The PDK used here is ASAP7 with modified .lib files: the timing, capacitance and power values were changed, while the .lef, .gds and wire RC files are unchanged. All results below are for the modified .lib, and differ from what the original PDK gives.

`config.mk`:
```
export PLATFORM = asap7
export DESIGN_NAME = stream_merge_2to1
export DESIGN_NICKNAME = d
export VERILOG_FILES = /design/src/rtl/mux_pkg.sv /design/src/rtl/stream_merge_2to1_rr_arb2.sv /design/src/rtl/stream_merge_2to1.sv
export SDC_FILE = /design/constraint.sdc
export NUM_CORES = 1
export LEC_CHECK = 0
export BC_NLDM_LIB_FILES = /design/modified/asap7sc7p5t_AO_RVT_FF_nldm_211120.lib /design/modified/asap7sc7p5t_INVBUF_RVT_FF_nldm_220122.lib /design/modified/asap7sc7p5t_OA_RVT_FF_nldm_211120.lib /design/modified/asap7sc7p5t_SIMPLE_RVT_FF_nldm_211120.lib /design/modified/asap7sc7p5t_SEQ_RVT_FF_nldm_220123.lib
export BUFFER_PORTS_ARGS = -buffer_cell BUFx2_ASAP7_75t_R
export CAP_MARGIN = 0
export CORE_ASPECT_RATIO = 0.5
export CORE_UTILIZATION = 25
export CORNER = BC
export DETAILED_ROUTE_END_ITERATION = 10
export PLACE_DENSITY_LB_ADDON = 0.12
export SETUP_SLACK_MARGIN = 15.0
export SLEW_MARGIN = 20
export SYNTH_ARGS = -nofsm -noshare
export SYNTH_HDL_FRONTEND = slang
export SYNTH_HIERARCHICAL = 1
export SYNTH_MINIMUM_KEEP_SIZE = 0
export SYNTH_SLANG_ARGS = --single-unit
```
`constraint.sdc`:
```
# times in ps, capacitances in fF
create_clock -name clk -period 382 [get_ports clk]
set_clock_uncertainty 20 [all_clocks]
set_input_delay 19.1 -clock clk [delete_from_list [all_inputs] [get_ports clk]]
set_output_delay 19.1 -clock clk [all_outputs]
set_load 0.5 [all_outputs]
```
`src/rtl/mux_pkg.sv`:
```
// Shared definitions for the 2-to-1 stream merge.
// Holds the source tag encoding, the arbiter state encoding and the
// default beat width used by stream_merge_2to1 and rr_arb2.
package mux_pkg;

  localparam logic SRC_A = 1'b0;
  localparam logic SRC_B = 1'b1;

  localparam int DEFAULT_WIDTH = 32;

  typedef enum logic [1:0] {
    IDLE   = 2'd0,
    LOCK_A = 2'd1,
    LOCK_B = 2'd2
  } arb_state_e;

endpackage

```
`src/rtl/stream_merge_2to1_rr_arb2.sv`:
```
// rr_arb2: packet-granular round-robin arbiter for two sources.
// Ports:
//   clk, reset       clock and synchronous active-high reset
//   a_valid_i        source A has a beat
//   b_valid_i        source B has a beat
//   acc_i            a beat from the granted source is accepted this cycle
//   acc_last_i       the accepted beat closes its packet
//   grant_a_o        source A owns the output
//   grant_b_o        source B owns the output
module rr_arb2
  import mux_pkg::*;
#(
  parameter bit FIRST_PRIO = 1'b0
) (
  input  logic clk,
  input  logic reset,
  input  logic a_valid_i,
  input  logic b_valid_i,
  input  logic acc_i,
  input  logic acc_last_i,
  output logic grant_a_o,
  output logic grant_b_o
);

  arb_state_e state_q, state_d;
  logic       prio_q, prio_d;

  // A locked source keeps the grant even while idle so the other port
  // cannot slip a beat into the middle of its packet.
  always_comb begin
    grant_a_o = 1'b0;
    grant_b_o = 1'b0;
    case (state_q)
      IDLE: begin
        if (a_valid_i && b_valid_i) begin
          grant_a_o = (prio_q == SRC_A);
          grant_b_o = (prio_q == SRC_B);
        end else begin
          grant_a_o = a_valid_i;
          grant_b_o = b_valid_i;
        end
      end
      LOCK_A:  grant_a_o = 1'b1;
      LOCK_B:  grant_b_o = 1'b1;
      default: ;
    endcase
  end

  // Only the granted source can be accepted, so grant_b_o names the
  // source of the accepted beat.
  always_comb begin
    state_d = state_q;
    prio_d  = prio_q;
    if (acc_i) begin
      if (acc_last_i) begin
        state_d = IDLE;
        prio_d  = grant_b_o ? SRC_A : SRC_B;
      end else begin
        state_d = grant_b_o ? LOCK_B : LOCK_A;
      end
    end
  end

  always_ff @(posedge clk) begin
    if (reset) begin
      state_q <= IDLE;
      prio_q  <= FIRST_PRIO;
    end else begin
      state_q <= state_d;
      prio_q  <= prio_d;
    end
  end

endmodule

```
`src/rtl/stream_merge_2to1.sv`:
```
// stream_merge_2to1: merges two valid/ready streams into one registered
// output stream, arbitrating round-robin per packet and tagging each
// output beat with its source.
// Ports:
//   clk, reset                 clock and synchronous active-high reset
//   a_valid/a_data/a_last      port A input beat, a_ready accepts it
//   b_valid/b_data/b_last      port B input beat, b_ready accepts it
//   o_valid/o_data/o_last      registered output beat
//   o_src                      source of the output beat (0 = A, 1 = B)
//   o_ready                    downstream accepts the output beat
module stream_merge_2to1
  import mux_pkg::*;
#(
  parameter int WIDTH      = DEFAULT_WIDTH,
  parameter bit FIRST_PRIO = 1'b0
) (
  input  logic             clk,
  input  logic             reset,
  input  logic             a_valid,
  input  logic [WIDTH-1:0] a_data,
  input  logic             a_last,
  output logic             a_ready,
  input  logic             b_valid,
  input  logic [WIDTH-1:0] b_data,
  input  logic             b_last,
  output logic             b_ready,
  output logic             o_valid,
  output logic [WIDTH-1:0] o_data,
  output logic             o_last,
  output logic             o_src,
  input  logic             o_ready
);

  logic             grant_a, grant_b;
  logic             load_en;
  logic             a_acc, b_acc, acc;
  logic [WIDTH-1:0] sel_data;
  logic             sel_last;

  logic             o_valid_q, o_valid_d;
  logic [WIDTH-1:0] o_data_q, o_data_d;
  logic             o_last_q, o_last_d;
  logic             o_src_q, o_src_d;

  rr_arb2 #(
    .FIRST_PRIO(FIRST_PRIO)
  ) u_arb (
    .clk       (clk),
    .reset     (reset),
    .a_valid_i (a_valid),
    .b_valid_i (b_valid),
    .acc_i     (acc),
    .acc_last_i(sel_last),
    .grant_a_o (grant_a),
    .grant_b_o (grant_b)
  );

  // The output register can take a new beat when empty or being drained.
  assign load_en = ~o_valid_q | o_ready;

  // Readies are forced low during reset so no beat is taken while the
  // lock state is being cleared.
  assign a_ready = grant_a & load_en & ~reset;
  assign b_ready = grant_b & load_en & ~reset;

  assign a_acc = a_valid & a_ready;
  assign b_acc = b_valid & b_ready;
  assign acc   = a_acc | b_acc;

  assign sel_data = b_acc ? b_data : a_data;
  assign sel_last = b_acc ? b_last : a_last;

  always_comb begin
    o_valid_d = o_valid_q;
    o_data_d  = o_data_q;
    o_last_d  = o_last_q;
    o_src_d   = o_src_q;
    if (load_en) begin
      o_valid_d = acc;
      if (acc) begin
        o_data_d = sel_data;
        o_last_d = sel_last;
        o_src_d  = b_acc ? SRC_B : SRC_A;
      end
    end
  end

  always_ff @(posedge clk) begin
    if (reset) begin
      o_valid_q <= 1'b0;
      o_data_q  <= '0;
      o_last_q  <= 1'b0;
      o_src_q   <= 1'b0;
    end else begin
      o_valid_q <= o_valid_d;
      o_data_q  <= o_data_d;
      o_last_q  <= o_last_d;
      o_src_q   <= o_src_d;
    end
  end

  assign o_valid = o_valid_q;
  assign o_data  = o_data_q;
  assign o_last  = o_last_q;
  assign o_src   = o_src_q;

endmodule

```
`asap7_excerpts/config.mk`:
```
# Excerpt of asap7/config.mk
# A value set with ?= is a default, which the design's own settings replace.
export DONT_USE_CELLS          = *x1p*_ASAP7* *xp*_ASAP7*
export DONT_USE_CELLS          += SDF* ICG*
export MIN_ROUTING_LAYER       ?= M2
export MIN_CLK_ROUTING_LAYER   ?= M4
export MAX_ROUTING_LAYER       ?= M7
```
`asap7_excerpts/tech.lef`:
```
# Excerpt of asap7/lef/asap7_tech_1x_201209.lef
LAYER M1
  TYPE ROUTING ;
  DIRECTION VERTICAL ;
  PITCH 0.036 ;
  WIDTH 0.018 ;
END M1
LAYER M2
  TYPE ROUTING ;
  DIRECTION HORIZONTAL ;
  WIDTH 0.018 ;
  PITCH 0.045 0.036 ;
END M2
LAYER M3
  TYPE ROUTING ;
  DIRECTION VERTICAL ;
  PITCH 0.036 ;
  WIDTH 0.018 ;
END M3
LAYER M4
  TYPE ROUTING ;
  DIRECTION HORIZONTAL ;
  PITCH 0.048 ;
  WIDTH 0.024 ;
END M4
LAYER M5
  TYPE ROUTING ;
  DIRECTION VERTICAL ;
  PITCH 0.048 ;
  WIDTH 0.024 ;
END M5
LAYER M6
  TYPE ROUTING ;
  DIRECTION HORIZONTAL ;
  PITCH 0.064 ;
  WIDTH 0.032 ;
END M6
LAYER M7
  TYPE ROUTING ;
  DIRECTION VERTICAL ;
  PITCH 0.064 ;
  WIDTH 0.032 ;
  TYPE ROUTING ;
  DIRECTION VERTICAL ;
END M7
# Excerpt of asap7/lef/asap7sc7p5t_28_R_1x_220121a.lef
SITE asap7sc7p5t
  CLASS CORE ;
  SIZE 0.054 BY 0.270 ;
END asap7sc7p5t
```
`asap7_excerpts/setRC.tcl`:
```
# Excerpt of asap7/setRC.tcl
# Resistance in kohm and capacitance in fF, per um of wire. Final timing uses extracted values instead.
set_layer_rc -layer M2 -resistance 4.62311E-02 -capacitance 1.84542E-01
set_layer_rc -layer M3 -resistance 3.63251E-02 -capacitance 1.53955E-01
set_layer_rc -layer M4 -resistance 2.03083E-02 -capacitance 1.89434E-01
set_layer_rc -layer M5 -resistance 1.93005E-02 -capacitance 1.71593E-01
set_layer_rc -layer M6 -resistance 1.18619E-02 -capacitance 1.76146E-01
set_layer_rc -layer M7 -resistance 1.25311E-02 -capacitance 1.47030E-01
set_wire_rc -signal -resistance 3.23151E-02 -capacitance 1.73323E-01
set_wire_rc -clock -resistance 5.13971E-02 -capacitance 1.44549E-01
```
`asap7_excerpts/modified/cells.lib`:
```
/* modified .lib (not the original values) */
/* Excerpt of the modified library that the flow read. It holds, for a selection of cell families,
   the type with the most total area after synthesis of the first run. It also covers part of the
   worst setup path after synthesis of the first run. Delay tables are given for some arcs of that
   path, cut to the rows and columns near its slews and loads. Of an arc's conditions, only those
   that set its delay on the path are kept. The other tables are samples, cut to their first index
   points. All files have the units and conditions of the first. Everything else is left out. */
/* /design/modified/asap7sc7p5t_AO_RVT_FF_nldm_211120.lib (modified) */
library (asap7sc7p5t_AO_RVT_FF_nldm_211120) {
  delay_model : table_lookup;
  capacitive_load_unit (1,ff);
  leakage_power_unit : "1pW";
  time_unit : "1ps";
  voltage_unit : "1V";
  nom_voltage : 0.77;
  lu_table_template (delay_template_7x7_x1) {
    variable_1 : input_net_transition;
    variable_2 : total_output_net_capacitance;
  }
  power_lut_template (power_template_7x7_x1) {
    variable_1 : input_transition_time;
    variable_2 : total_output_net_capacitance;
  }
  cell (AO21x1_ASAP7_75t_R) {
    area : 0.08748;
    leakage_power () {
      value : 41.8277;
    }
    pin (Y) {
      direction : output;
      function : "(A1 * A2) + (B)";
      timing () {
        related_pin : "A2";
        timing_sense : positive_unate;
        timing_type : combinational;
        cell_fall (delay_template_7x7_x1) {
          index_1 ("20, 40, 80");
          index_2 ("0.72, 1.44");
          values ( \
            "25.1869, 28.3442", \
            "30.4852, 33.7332", \
            "38.1699, 41.5688" \
          );
        }
      }
      internal_power () {
        related_pin : "B";
        when : "(!A1 * !A2)";
        rise_power (power_template_7x7_x1) {
          index_1 ("5, 10");
          index_2 ("0.72, 1.44, 2.88");
          values ( \
            "0.129546, 0.13564, 0.140925", \
            "0.123325, 0.12834, 0.133811" \
          );
        }
      }
    }
    pin (A1) {
      direction : input;
      capacitance : 0.502206;
    }
    pin (A2) {
      direction : input;
      capacitance : 0.51368;
    }
    pin (B) {
      direction : input;
      capacitance : 0.513915;
    }
  }
}
/* /design/modified/asap7sc7p5t_INVBUF_RVT_FF_nldm_220122.lib (modified) */
library (asap7sc7p5t_INVBUF_RVT_FF_nldm_211120) {
  lu_table_template (delay_template_7x7_x1) {
    variable_1 : input_net_transition;
    variable_2 : total_output_net_capacitance;
  }
  cell (BUFx2_ASAP7_75t_R) {
    area : 0.0729;
    leakage_power () {
      value : 34.7914;
    }
    pin (Y) {
      direction : output;
      function : "A";
      timing () {
        related_pin : "A";
        timing_sense : positive_unate;
        timing_type : combinational;
        cell_fall (delay_template_7x7_x1) {
          index_1 ("20, 40");
          index_2 ("1.44, 2.88, 5.76, 11.52");
          values ( \
            "22.6983, 25.4743, 30.2104, 38.8325", \
            "28.6414, 31.5791, 36.4768, 45.2121" \
          );
        }
      }
    }
    pin (A) {
      direction : input;
      capacitance : 0.55396;
    }
  }
  cell (INVx1_ASAP7_75t_R) {
    area : 0.04374;
    leakage_power () {
      value : 17.9389;
    }
    pin (Y) {
      direction : output;
      function : "!A";
      timing () {
        related_pin : "A";
        timing_sense : negative_unate;
        timing_type : combinational;
        cell_fall (delay_template_7x7_x1) {
          index_1 ("10, 20");
          index_2 ("0.72, 1.44");
          values ( \
            "6.56058, 8.80975", \
            "8.25995, 11.2778" \
          );
        }
      }
    }
    pin (A) {
      direction : input;
      capacitance : 0.717902;
    }
  }
}
/* /design/modified/asap7sc7p5t_OA_RVT_FF_nldm_211120.lib (modified) */
library (asap7sc7p5t_OA_RVT_FF_nldm_211120) {
  lu_table_template (delay_template_7x7_x1) {
    variable_1 : input_net_transition;
    variable_2 : total_output_net_capacitance;
  }
  power_lut_template (power_template_7x7_x1) {
    variable_1 : input_transition_time;
    variable_2 : total_output_net_capacitance;
  }
  cell (OA211x2_ASAP7_75t_R) {
    area : 0.11664;
    pin (Y) {
      direction : output;
      function : "(A1 * B * C) + (A2 * B * C)";
      timing () {
        related_pin : "B";
        timing_sense : positive_unate;
        timing_type : combinational;
        when : "(A1 * !A2 * C)";
        cell_rise (delay_template_7x7_x1) {
          index_1 ("20, 40, 80");
          index_2 ("1.44, 2.88");
          values ( \
            "31.9329, 35.8981", \
            "36.5431, 40.5421", \
            "43.0189, 47.1513" \
          );
        }
      }
    }
    pin (A1) {
      direction : input;
      capacitance : 0.432933;
    }
    pin (A2) {
      direction : input;
      capacitance : 0.456335;
    }
    pin (B) {
      direction : input;
      capacitance : 0.349614;
    }
    pin (C) {
      direction : input;
      capacitance : 0.357809;
    }
  }
  cell (OA21x2_ASAP7_75t_R) {
    area : 0.10206;
    leakage_power () {
      value : 68.6679;
    }
    pin (Y) {
      direction : output;
      function : "(A1 * B) + (A2 * B)";
      internal_power () {
        related_pin : "B";
        when : "(!A1 * A2)";
        rise_power (power_template_7x7_x1) {
          index_1 ("5, 10");
          index_2 ("1.44, 2.88");
          values ( \
            "0.216678, 0.226705", \
            "0.21079, 0.220152" \
          );
        }
      }
    }
    pin (A1) {
      direction : input;
      capacitance : 0.494686;
    }
    pin (A2) {
      direction : input;
      capacitance : 0.518792;
    }
    pin (B) {
      direction : input;
      capacitance : 0.509057;
    }
  }
}
/* /design/modified/asap7sc7p5t_SIMPLE_RVT_FF_nldm_211120.lib (modified) */
library (asap7sc7p5t_SIMPLE_RVT_FF_nldm_250407) {
  lu_table_template (delay_template_7x7) {
    variable_1 : input_net_transition;
    variable_2 : total_output_net_capacitance;
  }
  cell (AND2x2_ASAP7_75t_R) {
    area : 0.08748;
    pin (Y) {
      direction : output;
      function : "(A * B)";
      timing () {
        related_pin : "B";
        timing_sense : positive_unate;
        timing_type : combinational;
        cell_fall (delay_template_7x7) {
          index_1 ("10, 20");
          index_2 ("1.44, 2.88, 5.76");
          values ( \
            "24.4473, 27.9694, 33.9729", \
            "29.4683, 32.9664, 38.9963" \
          );
        }
      }
    }
    pin (A) {
      direction : input;
      capacitance : 0.599459;
    }
    pin (B) {
      direction : input;
      capacitance : 0.611632;
    }
  }
  cell (AND4x2_ASAP7_75t_R) {
    area : 0.11664;
    cell_leakage_power : 29.7098;
    leakage_power () {
      value : 29.7098;
    }
    pin (Y) {
      direction : output;
      function : "(A * B * C * D)";
    }
    pin (A) {
      direction : input;
      capacitance : 0.696259;
    }
    pin (B) {
      direction : input;
      capacitance : 0.650461;
    }
    pin (C) {
      direction : input;
      capacitance : 0.648049;
    }
    pin (D) {
      direction : input;
      capacitance : 0.666844;
    }
  }
  cell (NAND3x1_ASAP7_75t_R) {
    area : 0.16038;
    cell_leakage_power : 57.8564;
    leakage_power () {
      value : 57.8564;
    }
    pin (Y) {
      direction : output;
      function : "(!A) + (!B) + (!C)";
      timing () {
        related_pin : "A";
        timing_sense : negative_unate;
        timing_type : combinational;
        cell_rise (delay_template_7x7) {
          index_1 ("20, 40");
          index_2 ("0.72, 1.44, 2.88");
          values ( \
            "16.564, 20.523, 26.9498", \
            "21.8686, 26.9988, 35.3423" \
          );
        }
      }
    }
    pin (A) {
      direction : input;
      capacitance : 1.32123;
    }
    pin (B) {
      direction : input;
      capacitance : 1.28522;
    }
    pin (C) {
      direction : input;
      capacitance : 1.24007;
    }
  }
  cell (NOR2x1_ASAP7_75t_R) {
    area : 0.08748;
    cell_leakage_power : 29.8174;
    leakage_power () {
      value : 29.8174;
    }
    pin (Y) {
      direction : output;
      function : "(!A * !B)";
    }
    pin (A) {
      direction : input;
      capacitance : 0.958707;
    }
    pin (B) {
      direction : input;
      capacitance : 0.971687;
    }
  }
  cell (NOR3x2_ASAP7_75t_R) {
    area : 0.2916;
    pin (Y) {
      direction : output;
      function : "(!A * !B * !C)";
      timing () {
        related_pin : "C";
        timing_sense : negative_unate;
        timing_type : combinational;
        cell_rise (delay_template_7x7) {
          index_1 ("20, 40");
          index_2 ("1.44, 2.88");
          values ( \
            "16.2732, 19.3497", \
            "18.9641, 22.4581" \
          );
        }
      }
    }
    pin (A) {
      direction : input;
      capacitance : 2.55241;
    }
    pin (B) {
      direction : input;
      capacitance : 2.49519;
    }
    pin (C) {
      direction : input;
      capacitance : 2.31605;
    }
  }
  cell (OR2x2_ASAP7_75t_R) {
    area : 0.08748;
    cell_leakage_power : 41.6516;
    leakage_power () {
      value : 41.6516;
    }
    pin (Y) {
      direction : output;
      function : "(A) + (B)";
    }
    pin (A) {
      direction : input;
      capacitance : 0.660237;
    }
    pin (B) {
      direction : input;
      capacitance : 0.657848;
    }
  }
  cell (OR4x1_ASAP7_75t_R) {
    area : 0.10206;
    pin (Y) {
      direction : output;
      function : "(A) + (B) + (C) + (D)";
      timing () {
        related_pin : "A";
        timing_sense : positive_unate;
        timing_type : combinational;
        cell_fall (delay_template_7x7) {
          index_1 ("5, 10, 20");
          index_2 ("2.88, 5.76");
          values ( \
            "40.1191, 50.9691", \
            "41.5474, 52.3967", \
            "45.2271, 56.0853" \
          );
        }
      }
    }
    pin (A) {
      direction : input;
      capacitance : 0.755469;
    }
    pin (B) {
      direction : input;
      capacitance : 0.705692;
    }
    pin (C) {
      direction : input;
      capacitance : 0.704184;
    }
    pin (D) {
      direction : input;
      capacitance : 0.725009;
    }
  }
}
/* /design/modified/asap7sc7p5t_SEQ_RVT_FF_nldm_220123.lib (modified) */
library (asap7sc7p5t_SEQ_RVT_FF_nldm_220123) {
  lu_table_template (delay_template_7x7) {
    variable_1 : input_net_transition;
    variable_2 : total_output_net_capacitance;
  }
  power_lut_template (passive_power_template_7x1) {
    variable_1 : input_transition_time;
  }
  cell (DFFHQNx1_ASAP7_75t_R) {
    area : 0.2916;
    leakage_power () {
      value : 66.3071;
    }
    pin (QN) {
      direction : output;
      function : "IQN";
      timing () {
        related_pin : "CLK";
        timing_sense : non_unate;
        timing_type : rising_edge;
        cell_fall (delay_template_7x7) {
          index_1 ("5, 10, 20");
          index_2 ("0.72, 1.44, 2.88, 5.76");
          values ( \
            "49.9425, 55.473, 64.4265, 78.1595", \
            "52.3063, 57.8415, 66.7973, 80.5287", \
            "56.5145, 62.0513, 70.9976, 84.7335" \
          );
        }
      }
    }
    pin (CLK) {
      direction : input;
      capacitance : 0.600311;
      internal_power () {
        when : "(!D * !QN)";
        fall_power (passive_power_template_7x1) {
          index_1 ("5, 10, 20");
          values ( \
            "0.802932, 0.796451, 0.790682" \
          );
        }
      }
    }
    pin (D) {
      direction : input;
      capacitance : 0.714552;
    }
    ff (IQN,IQNN) {
      clocked_on : "CLK";
      next_state : "!D";
    }
  }
}
```
# results with the modified .lib
======== Word level (Yosys, flattened, before mapping) ========
Index checks and enable logic that the tools add are counted.
word-level totals
  register bits after elaboration ......... 38
  latch bits .............................. 0
  bits in writable memories ............... 0
  bits in read-only memories .............. 0
  bits of input ports ..................... 71
  output and inout bits ................... 37
  word-level logic and storage cells ...... 33
  memories ................................ 0
operators by class
  $add $sub $neg .......................... 0
  multipliers ............................. 0
  div/mod/pow operators ................... 0
  magnitude comparators ................... 0
  eq/ne operators ......................... 2
  shift operators ......................... 0
  muxes and demuxes ....................... 10
  bitwise operators ....................... 11
  reductions and logical operators ........ 4
operator list
  cell                number
  $mux 32             1
  $and 1x1->1         6
  $mux 1              5
  $mux 2              2
  $pmux 1 s2          2
  $reduce_and 2->1    2
  $not 1->1           3
  $eq 2x1->1 const B  1
  $eq 2x2->1 const B  1
  $logic_not 2->1     1
  $or 1x1->1          2
  $logic_and 1x1->1   1

======== Longest topological paths before layout ========
Gate-level depths: netlist of the first run.
  depth in word-level cells ............... 8
  mapped depth ............................ 11
  gate-level depth less buffers ........... 8

======== By module ========
The synthesis of the first run kept the hierarchy.
modules (own cells, without submodules)
  module             instances  cells an instance  area an instance (sq um)  sequential area each (sq um)
  stream_merge_2to1  1          236                27.294                    10.206
  rr_arb2            1          23                 2.872                     0.875

======== Least setup slack after synthesis of the first run ========
No wires, ideal clock.
  kind .................................... register to register
  start point ............................. register u_arb.prio_q
  end point ............................... register u_arb.state_q[0]
  library setup time ...................... 22.0 ps
  arrival time ............................ 321.7 ps
  path slack .............................. 18.2 ps
  cell stages (with the launch flop) ...... 11
  clock period less this slack ............ 363.8 ps
  cell sequence ........................... DFFHQNx1 -> NAND3x1 -> OA211x2 -> BUFx6f -> INVx1 -> OR4x1 -> BUFx2 -> AO21x1 -> AND2x2 -> AO21x1 -> NOR3x2
between the ends
  longest elaborated chain between the ends .. 7
  elaborated cells between the ends (all ways) .. 15
  those cells by class .................... 7 x mux; 8 x bitwise
ends and longest elaborated chain
  what                      line                             text
  start, declared           stream_merge_2to1_rr_arb2.sv:26  logic prio_q, prio_d;
  start signal, assigned    stream_merge_2to1_rr_arb2.sv:70  prio_q <= prio_d;
  $mux 1                    stream_merge_2to1_rr_arb2.sv:35  if (a_valid_i && b_valid_i) begin
  $pmux 1 s2                stream_merge_2to1_rr_arb2.sv:33  case (state_q)
  net grant_b               stream_merge_2to1.sv:34          logic grant_a, grant_b;
  $and 1x1->1 (2 in a row)  stream_merge_2to1.sv:64          assign b_ready = grant_b & load_en & ~reset;
  $and 1x1->1               stream_merge_2to1.sv:67          assign b_acc = b_valid & b_ready;
  $mux 1                    stream_merge_2to1.sv:71          assign sel_last = b_acc ? b_last : a_last;
  net sel_last              stream_merge_2to1.sv:38          logic sel_last;
  $mux 2                    stream_merge_2to1_rr_arb2.sv:55  if (acc_last_i) begin
  end signal, assigned      stream_merge_2to1_rr_arb2.sv:69  state_q <= state_d;
  end, declared             stream_merge_2to1_rr_arb2.sv:25  arb_state_e state_q, state_d;
The timed path passes the listed nets, and every way through them passes these cells.
A chain may end at the register's enable or synchronous reset.

======== Worst setup path after layout of the first run ========
Ends and elaborated chain as after synthesis.

======== Cells and area after synthesis of the first run, for the excerpt's cell types ========
instances and area
  cell type                     number  total area (sq um)
  DFFHQNx1                      38      11.081
  OA21x2                        66      6.736
  AO21x1                        37      3.237
  NOR2x1                        35      3.062
  INVx1                         43      1.881
  BUFx2                         10      0.729
  OA211x2                       4       0.467
  NOR3x2                        1       0.292
  OR2x2                         3       0.262
  AND4x2                        2       0.233
  AND2x2                        2       0.175
  NAND3x1                       1       0.160
  OR4x1                         1       0.102
  types not in the excerpt (6)  16      1.750
  all cells                     259     30.166

======== Slew, load and delay along the worst setup path after synthesis of the first run ========
No wires, ideal clock.
start of the path
  kind .................................... register to register
  launch clock arrival .................... 0.0 ps
arc by arc
  cell type  arc        transitions   slew at the input (ps)  load capacitance (fF)  arc delay (ps)  output arrival (ps)
  DFFHQNx1   CLK -> QN  rise -> fall  0.0                     2.71                   61.0            61.0
  NAND3x1    A -> Y     fall -> rise  37.0                    0.35                   18.5            79.5
  OA211x2    B -> Y     rise -> rise  21.3                    1.28                   31.8            111.3
  BUFx6f     A -> Y     rise -> rise  13.8                    5.50                   19.1            130.4
  INVx1      A -> Y     rise -> fall  11.3                    0.75                   6.9             137.3
  OR4x1      A -> Y     fall -> fall  7.7                     4.39                   46.6            183.9
  BUFx2      A -> Y     fall -> fall  38.2                    5.17                   34.9            218.8
  AO21x1     A2 -> Y    fall -> fall  20.9                    1.33                   28.1            246.9
  AND2x2     B -> Y     fall -> fall  14.8                    2.26                   28.9            275.7
  AO21x1     B -> Y     fall -> fall  14.6                    2.32                   31.0            306.8
  NOR3x2     C -> Y     fall -> rise  21.9                    0.71                   15.0            321.7
at the end point
  arrival time ............................ 321.7 ps
  required time ........................... 340.0 ps
  path slack .............................. 18.2 ps

# results with the modified .lib
==> metrics.txt, run 1 <==
run status complete, no violations; CTS root buf BUFx4; Overflow after GRT 0; commonest non-fill, non-tap cell in the layout BUFx2; Hold Vio Cnt, Final 0; Pleak 0.0145 uW; Die Ht 9.77 um; number of buffers created by CTS 5; # DRC 0; Via density 5.71; Routed WL per cell 1.52 um; register area share after synthesis 36.7%; max-cap violation count 0; Die ar. 171 um2; Max Root-Sink Buffers 2; area delta synth->final 63.1%; cts repair resizes 0; Crit Path Class flip-flop to flip-flop; H-tree levels 2; Worst-Skew Late Latency 54 ps; Worst Path Buf+Inv 1; Syn Nets 330; vias 3171; max_slew headroom 69.6%; P per Cell Area 8120 nW/um2; fillers 624; Core ar. 117 um2; Area after DPL 38.3 um2; Synth area leaders DFFHQNx1 37%, OA21x2 22%, AO21x1 11%; count of input and output buffers 107; crit path cell chain NAND3x1 -> OA211x2 -> AND4x2 -> AND2x2 -> AO21x1 -> AND2x2 -> AO21x1 -> NOR3x2 -> BUFx2; Sink Count 38; Reg clk slew, reported paths 24 ps; Diodes inserted 0; synth warn 33; vias in the first global route 3137; unrepaired setup endpoints after global routing false; Nets 569; io pins 108; Achievable Freq 2820 MHz; final WL 846 um; hold crit path type input pin to flip-flop; DR iter-0 viols 45; syn avg cell area 0.116 um2; top-area cell type share of the netlist area 36.7%; Max Slew Vio Count 0; worst path required time 420 ps; Horiz. Die Dim 17.5 um; Crit-path slowest cell DFFHQNx1; Synth Flop Type DFFHQNx1; Least-Margin Pin Slew 97.4 ps; Mapped Area 30.2 um2; global-route wire length before repair 1340 um; Yosys top cell by area DFFHQNx1; async set-reset flop share out of synthesis 0%; Peak supply drop 2.03 mV; most frequent cells in the layout 245 x BUFx2, 66 x OA21x2, 43 x INVx1; startpoint types flip-flop; Initial Utilization 25.7%; crit-path max cell delay 72 ps; Crit path max-delay family simple AND/OR/NAND/NOR gates; post-route ant nets 0; post-synthesis cell count 259; minimum clock period 355 ps; largest net degree at the start of global routing 39; fin crit share 92.9%; crit path DAT 393 ps; DP HPWL 578 um; Yosys cell types 19; CTS tree built; Placer Congestion 0.532; row cnt 28; post-synthesis register bit count 38; Setup crit end kind flip-flop; setup TNS 0 ps; GRT Total Usage 5.99%; design area 49.2 um2; # setup viols final 0; Crit Path Max Fanout 5; 1st-pass router iterations 3; fraction of layout cells with a size suffix above 1 67.9%
worst reg2reg max path: stages, from the launching register on:
cell and delay, ps:
DFFHQNx1 72, NAND3x1 19, OA211x2 44, AND4x2 53, AND2x2 28, AO21x1 21
AND2x2 33, AO21x1 27, NOR3x2 20, BUFx2 22
state kept, by name, indices dropped and copies added (netlist names):
name           count
o_src              1
o_last             1
u_arb/state_q      2
o_valid            1
u_arb/prio_q       1
o_data            32
timing repair:
item,CTS,global route
hold buffers,101,37
hold endpoints to repair,38,33
setup buffers,0,0
layer usage:
| metal | vias to the layer above | GRT usage [%] | wire length, um |
|---|---|---|---|
| M7 | - | 0 | 0 |
| M6 | 0 | 0 | 0 |
| M5 | 0 | 3.55 | 82 |
| M4 | 81 | 2.66 | 64 |
| M3 | 163 | 11.3 | 369 |
| M2 | 1614 | 11.9 | 329 |
| M1 | 1313 | - | - |
Yosys cell counts (2+ instances only):
cell type / number
AND2x2: 2
AND4x2: 2
INVx1: 43
AOI21x1: 2
OA21x2: 66
AO21x1: 37
OA211x2: 4
AND3x1: 2
BUFx3: 5
DFFHQNx1: 38
OR2x2: 3
NOR2x1: 35
BUFx2: 10
BUFx6f: 5
where the power goes:
| part | switching [uW] | internal [uW] |
|---|---|---|
| sequential | 7.86 | 182 |
| clock | 58.8 | 37.6 |
| combinational | 42.2 | 70.8 |
path summary, 6_finish.rpt:
kind	from	to	slack, ps	cells past startpoint
setup reg to reg	u_arb/prio_q$_SDFFE_PP0P_	u_arb/state_q[0]$_SDFFE_PP0P_	27	9
setup / recovery	u_arb/prio_q$_SDFFE_PP0P_	u_arb/state_q[0]$_SDFFE_PP0P_	27	9
hold / removal	o_ready	o_valid$_SDFFE_PP0P_	2	5
hold reg to reg	o_src$_SDFFE_PP0P_	o_src$_SDFFE_PP0P_	58	2
logic make-up (layout without fill, tap and decap cells):
kind of cell / count (synthesis) / in the layout / share of synthesized area, %
flops: 38 / 38 / 36.7
compound gates: 110 / 110 / 35.8
buf+inv: 64 / 304 / 12.7
simple gates: 47 / 47 / 14.8
area by class of cell:
type	count	area [um2]	area share (%)
Clock buffer	7	0.758	1.54
Clock inverter	1	0.0729	0.148
Inverter	44	1.94	3.94
Multi-Input combinational cell	157	15.3	31.0
Sequential cell	38	11.1	22.5
Tap cell	56	1.63	3.32
Timing Repair Buffer	252	18.5	37.5
stage by stage:
step,worst slack (ps),util (%),cells,hold WS (ps),power (uW)
3_3_place_gp,44.8,32.7,409,19.1,282
4_1_cts,29.5,39.7,518,-24.7,395
5_1_grt,21.4,42.0,555,3.34,413
2_1_floorplan,18.2,-,259,-8.23,256
6_report,27.0,42.0,555,1.79,400
3_5_place_dp,36.3,32.7,409,19.1,283
Power figures use the tool's default switching activity.
==> inputs of run 2 (changes only) <==
--- a/config.mk
+++ b/config.mk
@@ -12,7 +12,9 @@
 export CORE_UTILIZATION = 25
 export CORNER = BC
 export DETAILED_ROUTE_END_ITERATION = 10
+export HOLD_SLACK_MARGIN = 2.0
 export PLACE_DENSITY_LB_ADDON = 0.12
+export RECOVER_POWER = 50
 export SETUP_SLACK_MARGIN = 15.0
 export SLEW_MARGIN = 20
 export SYNTH_ARGS = -nofsm -noshare
# results with the modified .lib
==> metrics.txt, run 2 (synthesis results as in run 1) <==
Horiz. Die Dim 17.5 um; largest net degree at the start of global routing 39; Flop pwr share 47.6%; busiest layer in global routing M2; Area after DPL 38.3 um2; Max Slew Vio Count 0; row cnt 28; fraction of layout cells with a size suffix above 1 68.0%; area delta synth->final 63.4%; GR Util M2 11.9%; setup TNS 0 ps; Nets 570; startpoint types flip-flop; hold crit path type input pin to flip-flop; Setup crit end kind flip-flop; max_slew headroom 69.2%; Die Ht 9.77 um; Placer Congestion 0.532; Pleak 0.0145 uW; M3 Use GR 11.3%; Least-Margin Pin Slew 98.7 ps; 1st-pass router iterations 3; unrepaired setup endpoints after global routing false; Int Pwr 291 uW; Hold Vio Cnt, Final 0; GR Layer Usage M4 2.66%; Crit Path Max Fanout 5; Worst-Skew Late Latency 54 ps; count of hold-fix buffers inserted at cts 102; cts repair resizes 0; Net Sw Frac 27.2%; net switching power 109 uW; number of buffers created by CTS 5; minimum clock period 353 ps; Core ar. 117 um2; io pins 108; Post-CTS Setup Bufs 0; Overflow after GRT 0; DR iter-0 viols 44; Diodes inserted 0; CTS root buf BUFx4; Initial Utilization 25.7%; run status complete, no violations; Achievable Freq 2830 MHz; count of input and output buffers 107; CTS tree built; commonest non-fill, non-tap cell in the layout BUFx2; worst path required time 420 ps; design area 49.3 um2; Sink Count 38; Max Root-Sink Buffers 2; Crit Path Class flip-flop to flip-flop; Routed WL per cell 1.52 um; Reg clk slew, reported paths 24 ps; vias 3150; post-route ant nets 0; combinational power share 28.3%; fin crit share 92.5%; H-tree levels 2; Die ar. 171 um2; max-cap violation count 0; number of flip-flops under the largest register name 32; # DRC 0; DP HPWL 578 um; final WL 843 um; vias in the first global route 3139; Clock power frac 24.1%; GRT Total Usage 6.00%; Via density 5.67; Peak supply drop 2.03 mV; P per Cell Area 8110 nW/um2; global-route wire length before repair 1340 um; crit path DAT 392 ps; # setup viols final 0; most frequent cells in the layout 246 x BUFx2, 66 x OA21x2, 43 x INVx1
==> run 2: changes by cell type in the layout (fill, tap and decap cells not counted), sizes merged <==
cell	change
BUF	+1
==> run 2: through the flow <==
step / setup WS (ps) / power (uW) / cells / util (%) / hold WS [ps]
floorplan: 18.2 / 256 / 259 / - / -8.23
global placement: 44.8 / 282 / 409 / 32.7 / 19.1
detailed placement: 36.3 / 283 / 409 / 32.7 / 19.1
CTS: 29.5 / 395 / 519 / 39.8 / -24.7
global route: 21.4 / 413 / 556 / 42.1 / 5.75
finish: 28.6 / 400 / 556 / 42.1 / 5.09
==> run 2: area by class of cell <==
type,instances,area [um2]
inverter,44,1.94
clock buffer,7,0.758
clock inverter,1,0.0729
fill,626,67.9
timing repair buffer,253,18.5
tap,56,1.63
sequential,38,11.1
multi-input combinational,157,15.3
==> run 2: critical path: stages, from the launching register on <==
cell and delay [ps]:
DFFHQNx1 72, NAND3x1 19, OA211x2 44, AND4x2 52, AND2x2 28, AO21x1 21
AND2x2 33, AO21x1 26, NOR3x2 20, BUFx2 21
==> run 2: worst paths after layout <==
| check | start | slack (ps) | cells past startpoint | endpoint |
|---|---|---|---|---|
| worst max register to register | u_arb/prio_q$_SDFFE_PP0P_ | 29 | 9 | u_arb/state_q[0]$_SDFFE_PP0P_ |
| worst max-delay path | u_arb/prio_q$_SDFFE_PP0P_ | 29 | 9 | u_arb/state_q[0]$_SDFFE_PP0P_ |
| worst min register to register | o_src$_SDFFE_PP0P_ | 59 | 2 | o_src$_SDFFE_PP0P_ |
| worst min-delay path | reset | 5 | 5 | o_src$_SDFFE_PP0P_ |
==> run 2: power groups by stage <==
stage | logic [uW] | registers, uW | clock network, uW
6_report | 113 | 190 | 96.3
2_1_floorplan | 60.1 | 196 | 0
3_5_place_dp | 85.8 | 197 | 0
5_1_grt | 119 | 191 | 103
3_3_place_gp | 85.2 | 197 | 0
4_1_cts | 107 | 190 | 98.1
==> run 2: routing by layer <==
metal,wire (um),share of wire (%),vias to the layer above
M7,0,0,-
M6,0,0,0
M5,82,9.7,0
M4,61,7.2,81
M3,368,44,149
M2,331,39,1605
M1,-,-,1315
==> inputs of run 3 (changes only) <==
--- a/config.mk
+++ b/config.mk
@@ -9,7 +9,7 @@
 export BUFFER_PORTS_ARGS = -buffer_cell BUFx2_ASAP7_75t_R
 export CAP_MARGIN = 0
 export CORE_ASPECT_RATIO = 0.5
-export CORE_UTILIZATION = 25
+export CORE_UTILIZATION = 35
 export CORNER = BC
 export DETAILED_ROUTE_END_ITERATION = 10
 export HOLD_SLACK_MARGIN = 2.0
# results with the modified .lib
==> metrics.txt, run 3 (synthesis results as in run 1) <==
run status complete, no violations; Max Root-Sink Buffers 2; reg2reg path depth 8; Hold Vio Cnt, Final 0; Routed WL per cell 1.49 um; Sink Count 38; max-cap violation count 0; H-tree levels 2; global-route wire length before repair 1290 um; fin util 57.8%; Die ar. 130 um2; Core ar. 84.7 um2; fraction of layout cells with a size suffix above 1 67.7%; 1st-pass router iterations 4; Hold Path Sink u_arb/state_q[1]$_SDFFE_PP0P_; post-route ant nets 0; count of input and output buffers 107; GR Util M2 14.8%; M2 WL 298 um; reg2reg setup slack 21 ps; # DRC 0; Non-Filler Instances 547; Pleak 0.0145 uW; crit path DAT 380 ps; busiest layer in global routing M2; vias 3215; DR iter-0 viols 33; Least-Margin Pin Slew 97.6 ps; number of flip-flops under the largest register name 32; P per Cell Area 8120 nW/um2; Reg clk slew, reported paths 24 ps; most frequent cells in the layout 245 x BUFx2, 66 x OA21x2, 43 x INVx1; Routed M3 length 366 um; Achievable Freq 2770 MHz; CTS tree built; max_slew headroom 69.5%; cts repair resizes 0; Max Slew Vio Count 0; Crit Path Max Fanout 8; io pins 108; WHS 8.86 ps; row cnt 24; Overflow after GRT 0; worst path required time 401 ps; Placed Cells 401; Peak supply drop 1.93 mV; RR Endpoint u_arb/state_q[0]$_SDFFE_PP0P_; Nets 569; Placer Congestion 0.529; commonest non-fill, non-tap cell in the layout BUFx2; Initial Utilization 35.6%; # setup viols final 0; Die Ht 8.57 um; area delta synth->final 62.3%; FF-to-FF Start u_arb/prio_q$_SDFFE_PP0P_; number of buffers created by CTS 5; Crit Path Class flip-flop to flip-flop; GR Layer Usage M4 3.09%; CTS root buf BUFx4; Tot Pwr 398 uW; GRT Total Usage 7.50%; unrepaired setup endpoints after global routing false; M4 routed WL 75 um; Worst-Skew Late Latency 54 ps; DP HPWL 535 um; M3 Use GR 14.3%; fin crit share 94.4%; startpoint types flip-flop; Diodes inserted 0; vias in the first global route 3261; Via density 5.88; minimum clock period 361 ps; hold path start a_valid; setup TNS 0 ps; Setup crit end kind flip-flop; hold depth 4; Horiz. Die Dim 15.1 um; hold crit path type input pin to flip-flop; largest net degree at the start of global routing 38; final WL 815 um
==> run 3: power breakdown <==
group          switching, uW  leakage (uW)  internal [uW]  total (uW)
clock                   57.0      0.000262           37.5        94.5
combinational           42.4        0.0115           70.6         113
sequential              7.79       0.00273            182         190
==> run 3: layout make-up <==
cell class / count / area (um2)
Clock buffer: 7 / 0.758
Clock inverter: 1 / 0.0729
Fill cell: 491 / 35.7
Inverter: 44 / 1.94
Multi-Input combinational cell: 157 / 15.2
Sequential cell: 38 / 11.1
Tap cell: 48 / 1.40
Timing Repair Buffer: 252 / 18.5
==> run 3: what timing repair did <==
item | 4_1_cts | 5_1_grt
hold buffers | 101 | 37
setup buffers | 0 | 0
hold endpoints to repair | 38 | 34
==> run 3: worst max path at each step <==
stage / start / end / slack [ps]
2_1_floorplan: u_arb/prio_q$_SDFFE_PP0P_ / u_arb/state_q[0]$_SDFFE_PP0P_ / 18
5_1_grt: u_arb/prio_q$_SDFFE_PP0P_ / u_arb/state_q[0]$_SDFFE_PP0P_ / 13
6_report: u_arb/prio_q$_SDFFE_PP0P_ / u_arb/state_q[0]$_SDFFE_PP0P_ / 21
3_5_place_dp: u_arb/prio_q$_SDFFE_PP0P_ / u_arb/state_q[0]$_SDFFE_PP0P_ / 23
4_1_cts: u_arb/prio_q$_SDFFE_PP0P_ / u_arb/state_q[0]$_SDFFE_PP0P_ / 33
3_3_place_gp: u_arb/prio_q$_SDFFE_PP0P_ / u_arb/state_q[0]$_SDFFE_PP0P_ / 29
==> run 3: layer usage <==
| layer | share of wire (%) | vias up |
|---|---|---|
| M6 | 0 | 0 |
| M1 | - | 1313 |
| M2 | 37 | 1644 |
| M3 | 45 | 180 |
| M5 | 9.2 | 0 |
| M7 | 0 | - |
| M4 | 9.2 | 78 |
==> run 3: metrics by stage <==
stage / cell area, um2 / setup slack [ps]
finish: 49.0 / 21.5
global route: 49.0 / 13.4
CTS: 46.3 / 33.0
detailed placement: 38.1 / 22.9
global placement: 38.1 / 28.7
floorplan: 30.2 / 18.2
==> run 3: critical path, cell delays in order, from the launching register on <==
cell      delay [ps]
DFFHQNx1          73
NAND3x1           12
OA211x2           52
AND4x1            45
AND2x2            37
AO21x1            27
AND2x2            31
AO21x1            32
NOR3x2            15
